File: config.mk
export PLATFORM = asap7
export DESIGN_NAME = param_data_path
export DESIGN_NICKNAME = d
export VERILOG_FILES = /design/src/rtl/param_dp_pkg.sv /design/src/rtl/param_dp_alu.sv /design/src/rtl/param_data_path.sv
export SDC_FILE = /design/constraint.sdc
export NUM_CORES = 1
export LEC_CHECK = 0
export ABC_AREA = 1
export BUFFER_PORTS_ARGS = -buffer_cell BUFx4_ASAP7_75t_R
export CAP_MARGIN = 20
export CORE_ASPECT_RATIO = 0.8
export CORE_MARGIN = 2
export CORE_UTILIZATION = 25
export CORNER = TC
export CTS_CLUSTER_DIAMETER = 20
export CTS_CLUSTER_SIZE = 30
export DETAILED_ROUTE_END_ITERATION = 10
export PLACE_DENSITY = 0.47
export SYNTH_ARGS = -nofsm -noshare
export SYNTH_HDL_FRONTEND = slang
export SYNTH_SLANG_ARGS = --single-unit
File: constraint.sdc
# times in ps, capacitances in fF
create_clock -name clk -period 710 [get_ports clk]
set_clock_uncertainty 20 [all_clocks]
set_input_delay 35.5 -clock clk [delete_from_list [all_inputs] [get_ports clk]]
set_output_delay 35.5 -clock clk [all_outputs]
set_load 1 [all_outputs]
File: src/rtl/param_dp_pkg.sv
// Shared definitions for the parametrised datapath.
//   alu_func_e : ALU operation codes driven on alu_func
//   pc_ctrl_e  : PC update codes driven on pc_ctrl
//   Flag*      : bit positions inside the 4-bit {Z,N,C,V} flags word
package param_dp_pkg;

  typedef enum logic [2:0] {
    AluAdd = 3'b000,
    AluSub = 3'b001,
    AluAnd = 3'b010,
    AluOr  = 3'b011,
    AluXor = 3'b100,
    AluNot = 3'b101,
    AluShl = 3'b110,
    AluMov = 3'b111
  } alu_func_e;

  typedef enum logic [1:0] {
    PcHold = 2'b00,
    PcInc  = 2'b01,
    PcRel  = 2'b10,
    PcLoad = 2'b11
  } pc_ctrl_e;

  localparam int unsigned FlagZ = 3;
  localparam int unsigned FlagN = 2;
  localparam int unsigned FlagC = 1;
  localparam int unsigned FlagV = 0;

endpackage

File: src/rtl/param_dp_alu.sv
// Combinational DW-wide ALU with {Z,N,C,V} flag generation.
// Ports:
//   a, b    : operands (A = register, B = register or sign-extended immediate)
//   func    : operation code (alu_func_e)
//   flags   : {Z,N,C,V}, present only when DP_FLAGS_EN is defined
//   result  : DW-bit wrap-around result
// Configuration macro: DP_FLAGS_EN (enables the flags port and its logic).
module param_dp_alu
  import param_dp_pkg::*;
#(
  parameter int unsigned DW = 16
) (
  input  logic [DW-1:0] a,
  input  logic [DW-1:0] b,
  input  logic [2:0]    func,
`ifdef DP_FLAGS_EN
  output logic [3:0]    flags,
`endif
  output logic [DW-1:0] result
);

  always_comb begin
    result = '0;
    unique case (alu_func_e'(func))
      AluAdd:  result = a + b;
      AluSub:  result = a - b;
      AluAnd:  result = a & b;
      AluOr:   result = a | b;
      AluXor:  result = a ^ b;
      AluNot:  result = ~a;
      AluShl:  result = {a[DW-2:0], 1'b0};
      AluMov:  result = b;
      default: result = '0;
    endcase
  end

`ifdef DP_FLAGS_EN
  always_comb begin
    flags        = '0;
    flags[FlagZ] = (result == '0);
    flags[FlagN] = result[DW-1];
    unique case (alu_func_e'(func))
      AluAdd: begin
        // A wrapped sum is smaller than either operand exactly when it carried out.
        flags[FlagC] = (result < a);
        flags[FlagV] = (a[DW-1] == b[DW-1]) && (result[DW-1] != a[DW-1]);
      end
      AluSub: begin
        flags[FlagC] = (a < b);
        flags[FlagV] = (a[DW-1] != b[DW-1]) && (result[DW-1] != a[DW-1]);
      end
      AluShl:  flags[FlagC] = a[DW-1];
      default: ;
    endcase
  end
`endif

endmodule

File: src/rtl/param_data_path.sv
// Parametrised datapath: PC unit, NREG x DW register file, operand mux and ALU,
// organised as a 3-stage pipeline (read / operand / execute+writeback).
// Ports:
//   clk, rst         : clock (rising edge) and asynchronous active-low reset
//   en_pc, pc_ctrl   : PC update strobe and op (hold, +1, +sext(offset), load zext(offset))
//   offset           : immediate / branch offset
//   en_in            : issue strobe, accepted only while ready=1
//   rd, rs           : destination/operand-A and operand-B register indices
//   alu_in_sel       : 0 selects reg[rs] as B, 1 selects sext(offset)
//   alu_func         : ALU op (alu_func_e)
//   ready            : combinational, low while a RAW/WAW hazard blocks issue
//   en_out, wb_data  : writeback pulse and written value
//   flags            : {Z,N,C,V} of last writeback
//   pc_out           : current program counter
// Configuration macro: DP_FLAGS_EN (flags register; tied to zero when undefined).
module param_data_path
  import param_dp_pkg::*;
#(
  parameter  int unsigned DW   = 16,
  parameter  int unsigned NREG = 4,
  parameter  int unsigned OFFW = 8,
  parameter  int unsigned PCW  = 16,
  localparam int unsigned RW   = $clog2(NREG)
) (
  input  logic            clk,
  input  logic            rst,
  input  logic            en_pc,
  input  logic [1:0]      pc_ctrl,
  input  logic [OFFW-1:0] offset,
  input  logic            en_in,
  input  logic [RW-1:0]   rd,
  input  logic [RW-1:0]   rs,
  input  logic            alu_in_sel,
  input  logic [2:0]      alu_func,
  output logic            ready,
  output logic            en_out,
  output logic [DW-1:0]   wb_data,
  output logic [3:0]      flags,
  output logic [PCW-1:0]  pc_out
);

  // ---------------------------------------------------------------- PC unit
  logic [PCW-1:0] pc_q, pc_d;

  always_comb begin
    pc_d = pc_q;
    if (en_pc) begin
      unique case (pc_ctrl_e'(pc_ctrl))
        PcHold:  pc_d = pc_q;
        PcInc:   pc_d = pc_q + PCW'(1);
        PcRel:   pc_d = pc_q + PCW'($signed(offset));
        PcLoad:  pc_d = PCW'(offset);
        default: pc_d = pc_q;
      endcase
    end
  end

  always_ff @(posedge clk or negedge rst) begin
    if (!rst) pc_q <= '0;
    else      pc_q <= pc_d;
  end

  assign pc_out = pc_q;

  // ------------------------------------------------- register file and pipe
  logic [DW-1:0]   regs_q [NREG];

  logic            s1_valid_q, s2_valid_q, s3_valid_q;
  logic [RW-1:0]   s1_rd_q, s2_rd_q, s3_rd_q;
  logic [2:0]      s1_func_q, s2_func_q, s3_func_q;
  logic            s1_sel_q;
  logic [OFFW-1:0] s1_off_q;
  logic [DW-1:0]   s1_a_q, s1_b_q, s2_a_q, s2_b_q, s3_a_q, s3_b_q;

  logic            en_out_q;
  logic [DW-1:0]   wb_data_q;
  logic [DW-1:0]   alu_result;

  logic            s1_hit, s2_hit, accept;
  logic            byp_rd, byp_rs;
  logic [DW-1:0]   rd_val, rs_val;

  // Only S1/S2 can hold a conflicting op; an S3 producer is bypassed below.
  always_comb begin
    s1_hit = s1_valid_q && ((s1_rd_q == rd) || (!alu_in_sel && (s1_rd_q == rs)));
    s2_hit = s2_valid_q && ((s2_rd_q == rd) || (!alu_in_sel && (s2_rd_q == rs)));
  end

  assign ready  = !(s1_hit || s2_hit);
  assign accept = en_in && ready;

  // S3 writes on the same edge S1 reads, so forward its result.
  assign byp_rd = s3_valid_q && (s3_rd_q == rd);
  assign byp_rs = s3_valid_q && (s3_rd_q == rs);
  assign rd_val = byp_rd ? alu_result : regs_q[rd];
  assign rs_val = byp_rs ? alu_result : regs_q[rs];

  always_ff @(posedge clk or negedge rst) begin
    if (!rst) begin
      for (int unsigned i = 0; i < NREG; i++) regs_q[i] <= '0;
      s1_valid_q <= 1'b0;
      s2_valid_q <= 1'b0;
      s3_valid_q <= 1'b0;
      s1_rd_q    <= '0;
      s2_rd_q    <= '0;
      s3_rd_q    <= '0;
      s1_func_q  <= '0;
      s2_func_q  <= '0;
      s3_func_q  <= '0;
      s1_sel_q   <= 1'b0;
      s1_off_q   <= '0;
      s1_a_q     <= '0;
      s1_b_q     <= '0;
      s2_a_q     <= '0;
      s2_b_q     <= '0;
      s3_a_q     <= '0;
      s3_b_q     <= '0;
      en_out_q   <= 1'b0;
      wb_data_q  <= '0;
    end else begin
      // S1: operand read
      s1_valid_q <= accept;
      if (accept) begin
        s1_rd_q   <= rd;
        s1_func_q <= alu_func;
        s1_sel_q  <= alu_in_sel;
        s1_off_q  <= offset;
        s1_a_q    <= rd_val;
        s1_b_q    <= rs_val;
      end
      // S2: B operand select
      s2_valid_q <= s1_valid_q;
      s2_rd_q    <= s1_rd_q;
      s2_func_q  <= s1_func_q;
      s2_a_q     <= s1_a_q;
      s2_b_q     <= s1_sel_q ? DW'($signed(s1_off_q)) : s1_b_q;
      // S3: execute operands
      s3_valid_q <= s2_valid_q;
      s3_rd_q    <= s2_rd_q;
      s3_func_q  <= s2_func_q;
      s3_a_q     <= s2_a_q;
      s3_b_q     <= s2_b_q;
      // Writeback
      en_out_q   <= s3_valid_q;
      if (s3_valid_q) begin
        regs_q[s3_rd_q] <= alu_result;
        wb_data_q       <= alu_result;
      end
    end
  end

  assign en_out  = en_out_q;
  assign wb_data = wb_data_q;

  // ---------------------------------------------------------------- ALU
`ifdef DP_FLAGS_EN
  logic [3:0] alu_flags;
  logic [3:0] flags_q;
`endif

  param_dp_alu #(
    .DW(DW)
  ) u_alu (
    .a      (s3_a_q),
    .b      (s3_b_q),
    .func   (s3_func_q),
`ifdef DP_FLAGS_EN
    .flags  (alu_flags),
`endif
    .result (alu_result)
  );

`ifdef DP_FLAGS_EN
  always_ff @(posedge clk or negedge rst) begin
    if (!rst)            flags_q <= '0;
    else if (s3_valid_q) flags_q <= alu_flags;
  end

  assign flags = flags_q;
`else
  assign flags = 4'b0000;
`endif

endmodule

======== After elaboration in Yosys (flattened, before gate mapping) ========
Index checks and enable logic that the tools add are counted.
Widths: inputs -> output; s select.
word-level totals
  input bits .............................. 22
  output and inout bits ................... 38
  word-level logic and storage cells ...... 86
  flip-flop bits (word level) ............. 220
operators by class
  equal/unequal tests ..................... 16
  $lt $le $gt $ge ......................... 4
  bitwise gates (word level) .............. 8
  add/sub/neg operators ................... 4
  multiplexer cells ....................... 14
  reduce and logical (&&, ||, !) cells .... 16
operators by type and width
  kind                   count
  $mux 16                8
  $pmux 16 s8            1
  $bmux 16 s2            2
  $bwmux 64              1
  $pmux 16 s3            1
  $add 16x16->16         2
  $demux 16 s2           1
  $add 16x1->16 const B  1
  $and 16x16->16         1
  $not 16->16            1
  $or 16x16->16          1
  $sub 16x16->16         1
  $xor 16x16->16         1
  $eq 2x2->1             6
  $eq 3x3->1 const B     4
  $ge 3x3->1 const B     3
  $not 2->3              3
  $logic_and 1x1->1      8
  $eq 3x2->1 const B     2
  $eq 2x2->1 const B     2
  $eq 3x1->1 const B     1
  $logic_not 3->1        1
  $logic_or 1x1->1       3
  $lt 3x1->1 const B     1
  other kinds (5)        6

======== Logic depth before layout (Yosys ltp) ========
Gate-level depths: netlist of the first run.
  depth in word-level cells ............... 7
  mapped depth ............................ 19
  mapped depth without buffers ............ 16

======== By module ========
Synthesis of the first run repeated with hierarchy kept, for this count alone.
unflattened totals
  cell total of the unflattened synthesis .. 1,581
  area total of the unflattened synthesis .. 207.328 um2
modules (own cells, without submodules)
  module           area an instance (um2)  seq. area each (um2)  times used  cells an instance
  param_data_path  168.005                 83.398                1           1,178
  param_dp_alu     39.322                  0.000                 1           403

======== Least setup slack after synthesis of the first run ========
Ideal clock, no wire load.
  path type ............................... reg2reg
  start point ............................. register s3_func_q[2]
  end point ............................... register s1_b_q[6]
  clock period less this slack ............ 501.4 ps
  path buffers ............................ 2
  path slack .............................. 208.6 ps
  setup time .............................. 27.6 ps
  stages on the path, launching flop included .. 17
  arrival ................................. 453.7 ps
  required time ........................... 662.4 ps
  cell sequence ........................... DFFASRHQNx1 > NAND2x2 > BUFx12f > NOR2x2 > BUFx6f > AOI21x1 > AO21x1 > INVx1 > FAx1 > NAND3x1 > AOI21x1 > INVx2 > OAI21x1 > XOR2x1 > AOI211x1 > AO21x1 > OAI21x1
on the way
  word-level cells in the longest chain between the ends .. 3
  elaborated cells between the ends (all ways) .. 10
  classes of those cells .................. eq/ne: 7; mux: 2; reduce/logical: 1
RTL lines
  item                                      RTL line                text
  from (decl)                               param_data_path.sv:70   logic [2:0] s1_func_q, s2_func_q, s3_func_q;
  from (signal assigned)                    param_data_path.sv:140  s3_func_q <= s2_func_q;
  $eq 3x3->1, or another cell as far along  param_dp_alu.sv:24      unique case (alu_func_e'(func))
  $pmux 16 s8 (*)                           param_dp_alu.sv:24
  $mux 16 (*)                               param_data_path.sv:96   assign rs_val = byp_rs ? alu_result : regs_q[rs];
  to (signal assigned)                      param_data_path.sv:129  s1_b_q <= rs_val;
  to (decl)                                 param_data_path.sv:73   logic [DW-1:0] s1_a_q, s1_b_q, s2_a_q, s2_b_q, s3_a_q, s3_b_q;
Every way passes the cells marked *; elsewhere a longest branch is shown, timed or not.
A chain may end at the register's enable or synchronous reset.

======== Worst setup path after layout of the first run ========
  start point ............................. register s3_func_q[1]
  end point ............................... register s1_b_q[6]
The elaborated chain is that of the path after synthesis.

==> results of run 1 <==
[worst max-delay path, cell delays in order (launching register included)]
cell	delay, ps
DFFASRHQNx1_ASAP7_75t_R	91
NAND2x2_ASAP7_75t_R	61
NOR2x2_ASAP7_75t_R	59
AOI21x1_ASAP7_75t_R	34
AO21x1_ASAP7_75t_R	23
INVx1_ASAP7_75t_R	12
FAx1_ASAP7_75t_R	37
NAND3x1_ASAP7_75t_R	22
AOI21x1_ASAP7_75t_R	29
INVx2_ASAP7_75t_R	15
OAI21x1_ASAP7_75t_R	22
XOR2x1_ASAP7_75t_R	26
AOI211x1_ASAP7_75t_R	57
AO21x1_ASAP7_75t_R	45
OAI21x1_ASAP7_75t_R	9
[final cells by class]
| type | instances | area share |
|---|---|---|
| multi-input combinational | 960 | 0.439 |
| timing repair buffer | 115 | 0.0483 |
| clock buffer | 11 | 0.0140 |
| tie | 224 | 0.0442 |
| inverter | 234 | 0.0466 |
| sequential | 220 | 0.377 |
| clock inverter | 2 | 0.00132 |
| tap | 231 | 0.0304 |
[registers in the layout, indices dropped and copies added (netlist names), 8 cells and up]
register,flops
s3_b_q,16
wb_data,16
pc_out,16
s2_a_q,16
s2_b_q,16
s3_a_q,16
s1_a_q,16
s1_off_q,8
s1_b_q,16
regs_q,64
[layer usage]
metal | share of wire | wire, um | global-route usage | vias to the layer above
M1 | - | - | - | 5183
M2 | 0.45 | 2310 | 0.152 | 8234
M3 | 0.45 | 2320 | 0.110 | 732
M4 | 0.086 | 444 | 0.0166 | 71
M5 | 0.017 | 87 | 0.00682 | 0
M6 | 0 | 0 | 0 | 0
M7 | 0 | 0 | 0 | -
[power by group]
part | internal [mW] | switching, mW | total, mW | leakage [nW]
clock network | 0.0958 | 0.125 | 0.220 | 5.22
logic | 0.597 | 0.846 | 1.44 | 95.2
registers | 0.584 | 0.172 | 0.757 | 36.9
[synthesized netlist by cell type (2+ instances only)]
library cell	count	area, um^2
OR3x1_ASAP7_75t_R	22	1.92
XOR2x2_ASAP7_75t_R	28	4.49
AO21x2_ASAP7_75t_R	2	0.204
FAx1_ASAP7_75t_R	3	0.612
AOI22x1_ASAP7_75t_R	6	0.875
NOR2x1_ASAP7_75t_R	154	13.5
AOI21x1_ASAP7_75t_R	58	6.77
XNOR2x2_ASAP7_75t_R	15	2.41
OAI21x1_ASAP7_75t_R	79	9.21
OR2x2_ASAP7_75t_R	2	0.175
BUFx3_ASAP7_75t_R	2	0.175
BUFx2_ASAP7_75t_R	75	5.47
OAI22x1_ASAP7_75t_R	11	1.60
DFFASRHQNx1_ASAP7_75t_R	220	83.4
NOR3x1_ASAP7_75t_R	2	0.321
AND2x2_ASAP7_75t_R	63	5.51
INVx2_ASAP7_75t_R	3	0.175
BUFx6f_ASAP7_75t_R	3	0.437
NOR2x2_ASAP7_75t_R	5	0.729
AND3x1_ASAP7_75t_R	48	4.20
AO221x1_ASAP7_75t_R	8	1.17
INVx1_ASAP7_75t_R	230	10.1
NAND2x2_ASAP7_75t_R	6	0.875
OA21x2_ASAP7_75t_R	19	1.94
AO22x1_ASAP7_75t_R	6	0.787
AO21x1_ASAP7_75t_R	300	26.2
AO32x1_ASAP7_75t_R	7	0.816
AOI211x1_ASAP7_75t_R	6	1.05
NAND2x1_ASAP7_75t_R	66	5.77
OA211x2_ASAP7_75t_R	22	2.57
NAND3x1_ASAP7_75t_R	14	2.25
[through the flow]
| step | worst slack, ps | instances | utilization |
|---|---|---|---|
| 2_1_floorplan | 209 | 1719 | - |
| 3_3_place_gp | 124 | 1937 | 0.275 |
| 3_5_place_dp | 120 | 1937 | 0.275 |
| 4_1_cts | 118 | 1995 | 0.284 |
| 5_1_grt | 92.0 | 1997 | 0.285 |
| 6_report | 117 | 1997 | 0.285 |
[path summary, 6_finish.rpt]
check                                       start                      to  slack (ps)  cells after the start
max                        s3_func_q[1]$_DFF_PN0_   s1_b_q[6]$_DFFE_PN0P_         117                     14
min                                     offset[2]   pc_out[2]$_DFFE_PN0P_           6                      4
max reg2reg                s3_func_q[1]$_DFF_PN0_   s1_b_q[6]$_DFFE_PN0P_         117                     14
min reg2reg                   s2_b_q[2]$_DFF_PN0_     s3_b_q[2]$_DFF_PN0_          22                      1
max in group asynchronous                     rst  regs_q[25]$_DFFE_PN0P_         551                      7
min in group asynchronous                     rst  pc_out[15]$_DFFE_PN0P_          12                      6
[logic make-up (layout without fill, tap and decap cells)]
logic type / Yosys count / after routing / synth area share
simple gates: 386 / 386 / 0.181
buf+inv: 315 / 362 / 0.0844
other cells: 2 / 224 / 0.000443
flops: 220 / 220 / 0.423
compound gates: 526 / 526 / 0.272
xor+xnor: 44 / 44 / 0.0358
fa+ha+maj: 4 / 4 / 0.00377
==> flow_results.org, run 1 <==
** Outcome
- The run finished with clean final reports.

** Power and ir drop
- VDD sags by at most approximately 0.0027 V.
- Sum of internal, switching and leakage power :: 2.42 mW
- For this design the static power due to leakage is 137 nW.
- Cell area power density :: 10900 mW/mm^2

** Setup path
- Arrival time at the worst endpoint :: about 630 ps
- STA classifies the critical path startpoint as a flop.
- Crit path capture type :: flop
- Along the worst path, the maximum fanout reaches 15.
- For the worst setup path, the data required time is 747 ps.
- Class of the most critical setup path :: flop to flop

** Die
- Initial Utilization :: 0.254
- For this design the top-level I/O count stands at 60.
- The floorplan has 92 rows.
- The region available for standard cell placement spans 778 um^2.
- The floorplan step defined a die boundary enclosing 0.00103 mm^2.
- From left edge to right edge, the die measures roughly 35 um.
- Die span in y :: 29.1 um

** Finish
- Share of final-layout standard cells stronger than drive strength 1 :: 0.169
- Leaving out fill and tap cells, the most frequent cell in the layout is AO21x1_ASAP7_75t_R.
- The top cell types in the final layout, fill and taps aside, are AO21x1_ASAP7_75t_R (300), INVx1_ASAP7_75t_R (230), DFFASRHQNx1_ASAP7_75t_R (220), TIEHIx1_ASAP7_75t_R (220), NOR2x1_ASAP7_75t_R (154).
- In the final layout, flip-flops and latches occupy approximately 83 um^2.
- 0 antenna diodes ended up in the layout.
- Summing all non-filler instances in the final layout gives an area of 221 um^2.
- The multi-input combinational cells in the finished layout cover a total of just under 100 um^2.
- Area growth from synthesis to layout :: 12.3%
- Filler Cells Inserted :: 3622
- The net count of the finished layout is 1791.

** Route
- For this run, the detailed router's first-pass iteration total came to 4.
- Routed WL :: 5170 um
- The detail route stage leaves a number of antenna-violating nets equal to 0.
- For this run, design rule violations remaining after detail routing come to 0.
- Average detailed-routed wire length per instance :: 2.59 um
- Using the TritonRoute via totals, the vias-per-cell ratio works out to between 7 and 8.
- The detailed router finished its first iteration with between 200 and 300 violations.
- Number of vias after detailed routing :: 14220

** Global route
- Vias in the first global route :: 12780
- Maximum number of pins on one net before global-route repair :: 103
- Summed over all layers, the global routing overflow is 0.
- GR Util All Layers :: 0.0585
- The first global-routing pass estimated 7710 um of wire.

** Job
- Maximum Capacitance Violations :: 0

** STA
- Setup repair after global routing left no endpoint under its margin.
- At the pin with the least slew margin, the transition time is 251 ps.
- Worst hold margin :: 5.86 ps
- After routing, the total negative slack on setup checks comes to 0 ps.
- Clock period minus worst slack :: 593 ps
- The max-slew violation count is 0.
- Worst slew margin :: 0.216
- Final setup violating endpoints :: 0
- Achievable frequency :: 1690 MHz
- Fraction of the cycle the final worst path needs :: 0.836
- The number of hold-slack violations in the final timing report came to 0.

** Synth
- Count of synthesis-stage warnings from yosys :: 1
- Sequential cell area fraction in the yosys report :: 0.423
- Post-synth top flop :: DFFASRHQNx1_ASAP7_75t_R
- In the synthesized netlist, the number of instances is 1497.
- Synthesis-stage register bit count :: 220
- FFs w/ async S/R, synth :: 1.00
- Mean cell area of the mapped netlist :: approximately 0.13 um^2
- Post-Syn Area :: roughly 200 um^2
- Number of distinct standard cells referenced by the synthesized netlist :: 43

** CTS
- CTS tree :: done
- For the worst-skew pair, the clock arrives at the later sink with an insertion delay of 83 ps.
- Once the clock tree was built, the setup fixing pass inserted 0 buffers.
- H-Tree Level Count :: 1
- Reg clk slew, reported paths :: 23 ps
- Buffers inserted to repair hold after CTS numbered 45.
- Clock buffer count from CTS :: 11
- Number of sinks driven by the clock tree :: 220
- CTS Buffer Depth :: 3
- Cell at the root of the clock tree :: BUFx8_ASAP7_75t_R

** Placed design
- Global placement routability congestion :: 0.558
- The placed instances occupy a cell area of 214 um^2.
- Port buffering added 55 buffers.
- HPWL after detailed placement :: 3630 um

** Worst hold path
- Type of the worst min-delay path :: input pin to flop
No activity file was read; power rests on OpenSTA's default activity.
==> inputs of run 2 (changes only) <==
- clock period: 710 -> 565 ps (I/O delays scaled with it)
==> flow_results.org, run 2 (synthesis results as in run 1) <==
** Outcome
- The flow ran to the end, and the final reports show no timing, DRC or antenna violations.

** Global route
- In the global route stage, M3 resource usage came out at 0.110.
- M4 layer usage reported by global route :: 0.0111
- Vias in the first global route :: 12743
- Maximum number of pins on one net before global-route repair :: 102
- For this run, the total global-route usage over all layers was measured as 0.0581.
- After global routing, the most crowded layer is M2.
- Global-route wire length before repair :: about 7600 um
- In the global route stage, M2 resource usage came out at 0.155.
- After global routing the overflow that remains totals 0.

** Die
- Die area :: slightly above 0.001 mm^2
- 60 I/O pins were placed.
- Overall die width :: 35.4 um
- Number of rows created at floorplan :: 92
- Core footprint :: just under 800 um^2
- Initial Utilization :: 0.254
- Die span in y :: ~29 um

** CTS
- No sink is reached through more buffers than the 3 on the longest clock path.
- Gates resized during post-CTS repair numbered 0.
- Reg clk slew, reported paths :: 24 ps
- H-Tree Level Count :: 1
- Clock buffer count from CTS :: 11
- TritonCTS built the clock tree.
- Later-pin clock latency in the skew report :: approximately 80 ps
- Cell at the root of the clock tree :: BUFx8_ASAP7_75t_R
- CTS saw 220 sinks.
- Number of post-CTS setup repair buffers :: 0
- Hold bufs inserted after CTS :: 58

** STA
- Fraction of the cycle the final worst path needs :: 0.936
- Subtracting the final worst setup slack from the clock period gives ~530 ps.
- Setup repair after global routing left no endpoint under its margin.
- Worst slew margin :: 0.364
- Setup TNS Final :: 0 ps
- The number of hold-slack violations in the final timing report came to 0.
- Slew at the pin closest to its max-slew limit :: 203 ps
- Final setup violating endpoints :: 0
- Worst hold margin :: 5.54 ps
- Static timing analysis puts the maximum clock frequency at 1890 MHz.
- Setup slack after layout :: 36.3 ps
- The max-slew violation count came to 0.

** Setup path
- In this run the register-to-register setup slack is 36 ps.
- Reg-to-Reg End :: regs_q[12]$_DFFE_PN0P_
- Data on the critical path is required at its endpoint by 606 ps.
- Crit path capture type :: flop
- Slowest cell on crit path :: DFFASRHQNx1_ASAP7_75t_R
- The critical path goes through NAND2x2 -> INVx3 -> NAND2x2 -> OAI21x1 -> XOR2x2 -> XOR2x2 -> NAND2x1 -> NOR2x1 -> OR2x2 -> AOI21x1 -> INVx1 -> NAND2x1 -> AOI21x1 -> AOI21x1.
- Launch instance of the worst register-to-register path :: s3_func_q[2]$_DFF_PN0_
- In this design, the critical path's most frequently occurring cell is AOI21x1_ASAP7_75t_R.
- Worst Setup Start Kind :: flop
- Measured in cells, the most critical reg-to-reg path has a length of 14.
- Data arrives at the worst endpoint at roughly 570 ps.
- Delay of the slowest cell on the worst path :: 83 ps
- By startpoint and endpoint, the worst setup path is classified as flop to flop.
- Critical Path Fanout Max :: 14

** Placed design
- In this run, placement finished with an instance count of 1952.
- HPWL after detailed placement :: around 3700 um
- The placed instances occupy a cell area of 216 um^2.
- Global placement routability congestion :: approximately 0.57
- Before CTS, the worst setup slack after placement is about 36 ps.
- Input and output buffers added on the ports amount to 55.

** Worst hold path
- Terminating pin of the worst hold path :: s1_rd_q[1]$_DFFE_PN0P_
- Along the worst hold path, the cell count comes to 4.
- Type of the worst min-delay path :: input pin to flop
- Worst min-delay path startpoint :: rd[1]

** Finish
- Leading cell type in the layout, fill and taps excluded :: AO21x1_ASAP7_75t_R
- Reg with most FFs :: regs_q
- In the final layout, the share of cells above drive strength 1 is 0.181.
- Post-Layout Cell Count :: 2024
- Post-route design area :: 224 um^2
- Compared with the post-synthesis result, the final layout area differs by 13.5%.
- Total inserted antenna cells :: 0
- Max FFs per register :: 64
- After the last flow step, the layout net total stands at 1818.
- Commonest cells after routing, fill and taps aside :: AO21x1_ASAP7_75t_R (300), INVx1_ASAP7_75t_R (230), DFFASRHQNx1_ASAP7_75t_R (220), TIEHIx1_ASAP7_75t_R (220), NOR2x1_ASAP7_75t_R (154)
- Post-Route Utilization :: 0.288

** Route
- The first detailed-routing pass took 4 iterations.
- Total routed wire length on the M2 layer :: 2360 um
- The routed design has 5130 um of wire.
- Once detail routing completed, the nets flagged for antenna violations numbered 0.
- M4 routed wirelength :: 341 um
- In the routed layout, each cell is associated on average with a via count of 7.00.
- Initial DRC Count :: 328
- Total DRC errors in the routed layout :: 0
- Number of vias after detailed routing :: around 14000
- In the detailed route, the total length drawn on M3 is 2350 um.
- Average detailed-routed wire length per instance :: 2.54 um

** Power and ir drop
- Cell area power density :: 13700 mW/mm^2
- The design draws 3.06 mW.
- Worst supply voltage drop on vdd :: 0.00308 V
- In this run the static leakage power is 140 nW.

** Job
- The tool flagged a number of max-cap violations equal to 0.
[run 2: how the worst max path moves through the flow]
stage / start / end / slack (ps) / depth (start not counted)
after floorplan: s3_func_q[2]$_DFF_PN0_ / s1_b_q[6]$_DFFE_PN0P_ / 64 / 16
after global routing: s3_func_q[2]$_DFF_PN0_ / regs_q[28]$_DFFE_PN0P_ / 15 / 14
after CTS: s3_func_q[2]$_DFF_PN0_ / regs_q[12]$_DFFE_PN0P_ / 36 / 14
after detailed placement: s3_func_q[2]$_DFF_PN0_ / wb_data[12]$_DFFE_PN0P_ / 36 / 14
after global placement: s3_func_q[2]$_DFF_PN0_ / regs_q[60]$_DFFE_PN0P_ / 36 / 14
final: s3_func_q[2]$_DFF_PN0_ / regs_q[12]$_DFFE_PN0P_ / 36 / 14
[run 2: cell type report]
type                            count  area (um^2)
Clock buffer                       12         3.16
Multi-Input combinational cell    960         97.1
Tap cell                          231         6.74
Fill cell                        3664          554
Sequential cell                   220         83.4
Tie cell                          224         9.80
Timing Repair Buffer              142         13.0
Inverter                          234         10.3
Clock inverter                      1        0.408
[run 2: per-layer routing]
metal  share of wire  vias up
M7                 0        -
M6                 0        0
M5             0.017        2
M4             0.066       64
M3              0.46      618
M2              0.46     8253
M1                 -     5238
[run 2: worst max-delay path, delay by kind of cell, from the launching register on]
kind | cells | cell delay, ps
flip-flops | 1 | 83
XOR/XNOR | 2 | 82
AND/OR/NAND/NOR | 6 | 169
buffers and inverters | 2 | 40
AO/OA/AOI/OAI | 4 | 108
[run 2: power breakdown]
part / leakage [nW] / internal (mW) / switching (mW) / total (mW)
Clock: 5.24 / 0.122 / 0.158 / 0.279
Sequential: 36.9 / 0.734 / 0.202 / 0.936
Combinational: 98.3 / 0.769 / 1.08 / 1.85
==> inputs of run 3 (changes only) <==
==> constraint.sdc (replaced) <==
# times in ps, capacitances in fF
create_clock -name clk -period 565 [get_ports clk]
set_clock_uncertainty 20 [all_clocks]
set_input_delay 113 -clock clk [delete_from_list [all_inputs] [get_ports clk]]
set_output_delay 113 -clock clk [all_outputs]
set_load 1 [all_outputs]
==> flow_results.org, run 3 (synthesis results as in run 1) <==
** Setup path
- Arrival time at the worst endpoint :: 563 ps
- Required time of the worst setup path :: between 600 and 700 ps
- Slowest cell on crit path :: DFFASRHQNx1_ASAP7_75t_R
- In this run the critical register-to-register path is launched from s3_b_q[1]$_DFF_PN0_.
- Count of cells along the worst register-to-register path :: 14
- Reg-to-Reg End :: regs_q[60]$_DFFE_PN0P_
- In this run the register-to-register setup slack is 40 ps.
- Crit path capture type :: flop
- The critical path goes through NAND2x2 -> NOR2x1 -> NAND2x1 -> OAI21x1 -> XOR2x2 -> XOR2x2 -> NAND2x1 -> NOR2x1 -> OR2x2 -> AOI21x1 -> INVx1 -> NAND2x1 -> AOI21x1 -> AOI21x1.
- On the worst path, the slowest cell contributes a delay of 85 ps.
- STA classifies the critical path startpoint as a flop.
- The worst setup path is of the flop to flop kind.
- Critical Path Fanout Max :: 6

** STA
- For the final routed database, the setup TNS stands at 0 ps.
- Hold violation count in the final report :: 0
- Setup violations remaining at the end of the flow were counted as 0.
- Slew Viols, Final :: 0
- Worst slew margin :: 0.356
- Slew at the pin closest to its max-slew limit :: roughly 210 ps
- Achievable frequency :: around 1900 MHz
- Fraction of the cycle the final worst path needs :: 0.929
- Worst hold margin :: 4.81 ps
- Counting I/O delays and the setup requirement, the final critical path takes 525 ps.
- Setup repair after global routing missed its margin :: false

** Route
- In this run the remaining antenna-violating nets after routing total 0.
- Average detailed-routed wire length per instance :: 2.58 um
- Number of vias after detailed routing :: 14148
- Initial DRC Count :: 373
- Routed WL :: 5080 um
- DR pass1 iterations :: 4
- Total DRC errors in the routed layout :: 0
- Via-to-Cell Ratio :: 7.19

** Outcome
- The run finished with clean final reports.

** Die
- Die span in y :: between 20 and 30 um
- In this run the standard cell core region covers 778 um^2.
- Overall die width :: around 35 um
- The floorplan has 92 rows.
- The initial utilization of the core area, before any placement, comes to 0.254.
- Die area :: approximately 0.0010 mm^2
- 60 I/O pins were placed.

** Global route
- GR Util All Layers :: 0.0573
- Total congestion overflow after global routing :: 0
- Entering global routing, the biggest net connects 93 pins.
- The first global-routing pass estimated between 7000 and 8000 um of wire.
- The via count of the first global-routing pass came to 12509.

** Power and ir drop
- Power spread over the standard cell area amounts to 13900 mW/mm^2.
- Worst supply voltage drop on vdd :: 0.00344 V
- In this run the power spent charging and discharging nets is 1.44 mW.
- Cell Int Power :: 1.62 mW
- Static leakage :: approximately 140 nW
- Part of the total power dissipated in the clock network :: 0.091
- Sequential Power Share :: 0.308
- Switching Share :: 0.470
- Of the total power, combinational logic draws 0.601.

** Finish
- Leaving out fill and tap cells, the most frequent cells in the layout are AO21x1_ASAP7_75t_R (300), INVx1_ASAP7_75t_R (230), DFFASRHQNx1_ASAP7_75t_R (220), TIEHIx1_ASAP7_75t_R (220), NOR2x1_ASAP7_75t_R (154).
- Relative to the synthesized area, the layout overhead comes to 11.5%.
- Counting flops per register, the top entry is regs_q.
- The library cell used most frequently in the layout, excluding fill and tap cells, is AO21x1_ASAP7_75t_R.
- In the final layout, the share of cells above drive strength 1 is 0.155.
- Filler Cells Inserted :: 3578
- The register with the most flip-flops in the layout has 64 of them.
- Register Area :: 83.4 um^2
- Total inserted antenna cells :: 0
- In the final design database the tool counted roughly 1800 nets.
- Area taken by multi-input logic gates :: approximately 100 um^2

** CTS
- After clock tree synthesis, the clock-pin slew on the worst setup and hold paths is around 25 ps.
- The longest clock path from root to sink contains 3 buffers.
- Resized cells post-CTS :: 0
- CTS tree :: done
- For the worst-skew pair, the clock arrives at the later sink with an insertion delay of 83 ps.
- TritonCTS created 11 clock buffers.
- Number of sinks driven by the clock tree :: 220
- Number of post-CTS setup repair buffers :: 0
- Cell at the root of the clock tree :: BUFx8_ASAP7_75t_R
- H-Tree Level Count :: 1
- For this design, the CTS-stage hold fixing added 0 buffers.

** Placed design
- Detailed placement finished with a half-perimeter wire length of 3660 um.
- Global placement routability congestion :: 0.558
- Number of buffer cells added on primary ports :: 55

** Worst hold path
- Type of the worst min-delay path :: input pin to async pin

** Job
- Across the run, the number of max-cap violations was 0.
-- run 3: cell type report --
class                           count  share of cell area
Sequential cell                   220               0.379
Clock inverter                      2             0.00305
Clock buffer                       11              0.0141
Inverter                          234              0.0469
Tie cell                          224              0.0446
Multi-Input combinational cell    960               0.442
Tap cell                          231              0.0306
Timing Repair Buffer               87              0.0400
-- run 3: worst max-delay path by stage --
stage | start | endpoint | slack, ps | cells past startpoint
final | s3_b_q[1]$_DFF_PN0_ | regs_q[60]$_DFFE_PN0P_ | 40 | 14
after global routing | s3_b_q[1]$_DFF_PN0_ | regs_q[12]$_DFFE_PN0P_ | 26 | 14
after CTS | s3_b_q[1]$_DFF_PN0_ | regs_q[12]$_DFFE_PN0P_ | 48 | 14
after detailed placement | s3_b_q[1]$_DFF_PN0_ | wb_data[12]$_DFFE_PN0P_ | 49 | 14
after global placement | pc_ctrl[1] | pc_out[13]$_DFFE_PN0P_ | 53 | 13
after floorplan | s3_func_q[2]$_DFF_PN0_ | s1_b_q[6]$_DFFE_PN0P_ | 64 | 16
-- run 3: critical path, delay by kind of cell (launching register included) --
family | cells | cell delay, ps
buffers and inverters | 1 | 12
XOR/XNOR | 2 | 81
AO/OA/AOI/OAI | 4 | 103
AND/OR/NAND/NOR | 7 | 190
flip-flops | 1 | 85
-- run 3: per-stage QoR --
| stage | setup slack [ps] | cells | power, mW | instance area [um^2] | util |
|---|---|---|---|---|---|
| after detailed placement | 48.8 | 1956 | 2.79 | 216 | 0.278 |
| after global placement | 53.1 | 1956 | 2.79 | 216 | 0.278 |
| after global routing | 26.0 | 1969 | 3.19 | 220 | 0.283 |
| final | 40.3 | 1969 | 3.05 | 220 | 0.283 |
| after floorplan | 63.6 | 1719 | 2.47 | 207 | - |
| after CTS | 48.0 | 1969 | 3.07 | 220 | 0.283 |
-- run 3: power by group through the flow --
| stage | clock (mW) | sequential [mW] | combinational [mW] |
|---|---|---|---|
| after global placement | 0 | 0.951 | 1.84 |
| final | 0.278 | 0.938 | 1.83 |
| after CTS | 0.285 | 0.941 | 1.85 |
| after detailed placement | 0 | 0.950 | 1.84 |
| after global routing | 0.298 | 0.956 | 1.93 |
| after floorplan | 0 | 0.886 | 1.58 |
-- run 3: metal layers --
metal / part of all wire / vias up / global-route usage / wire (um)
M7: 0 / - / 0 / 0
M6: 0 / 0 / 0 / 0
M5: 0.018 / 0 / 0.00701 / 91
M4: 0.069 / 62 / 0.0113 / 350
M3: 0.46 / 653 / 0.110 / 2340
M2: 0.45 / 8306 / 0.150 / 2300
M1: - / 5127 / - / -
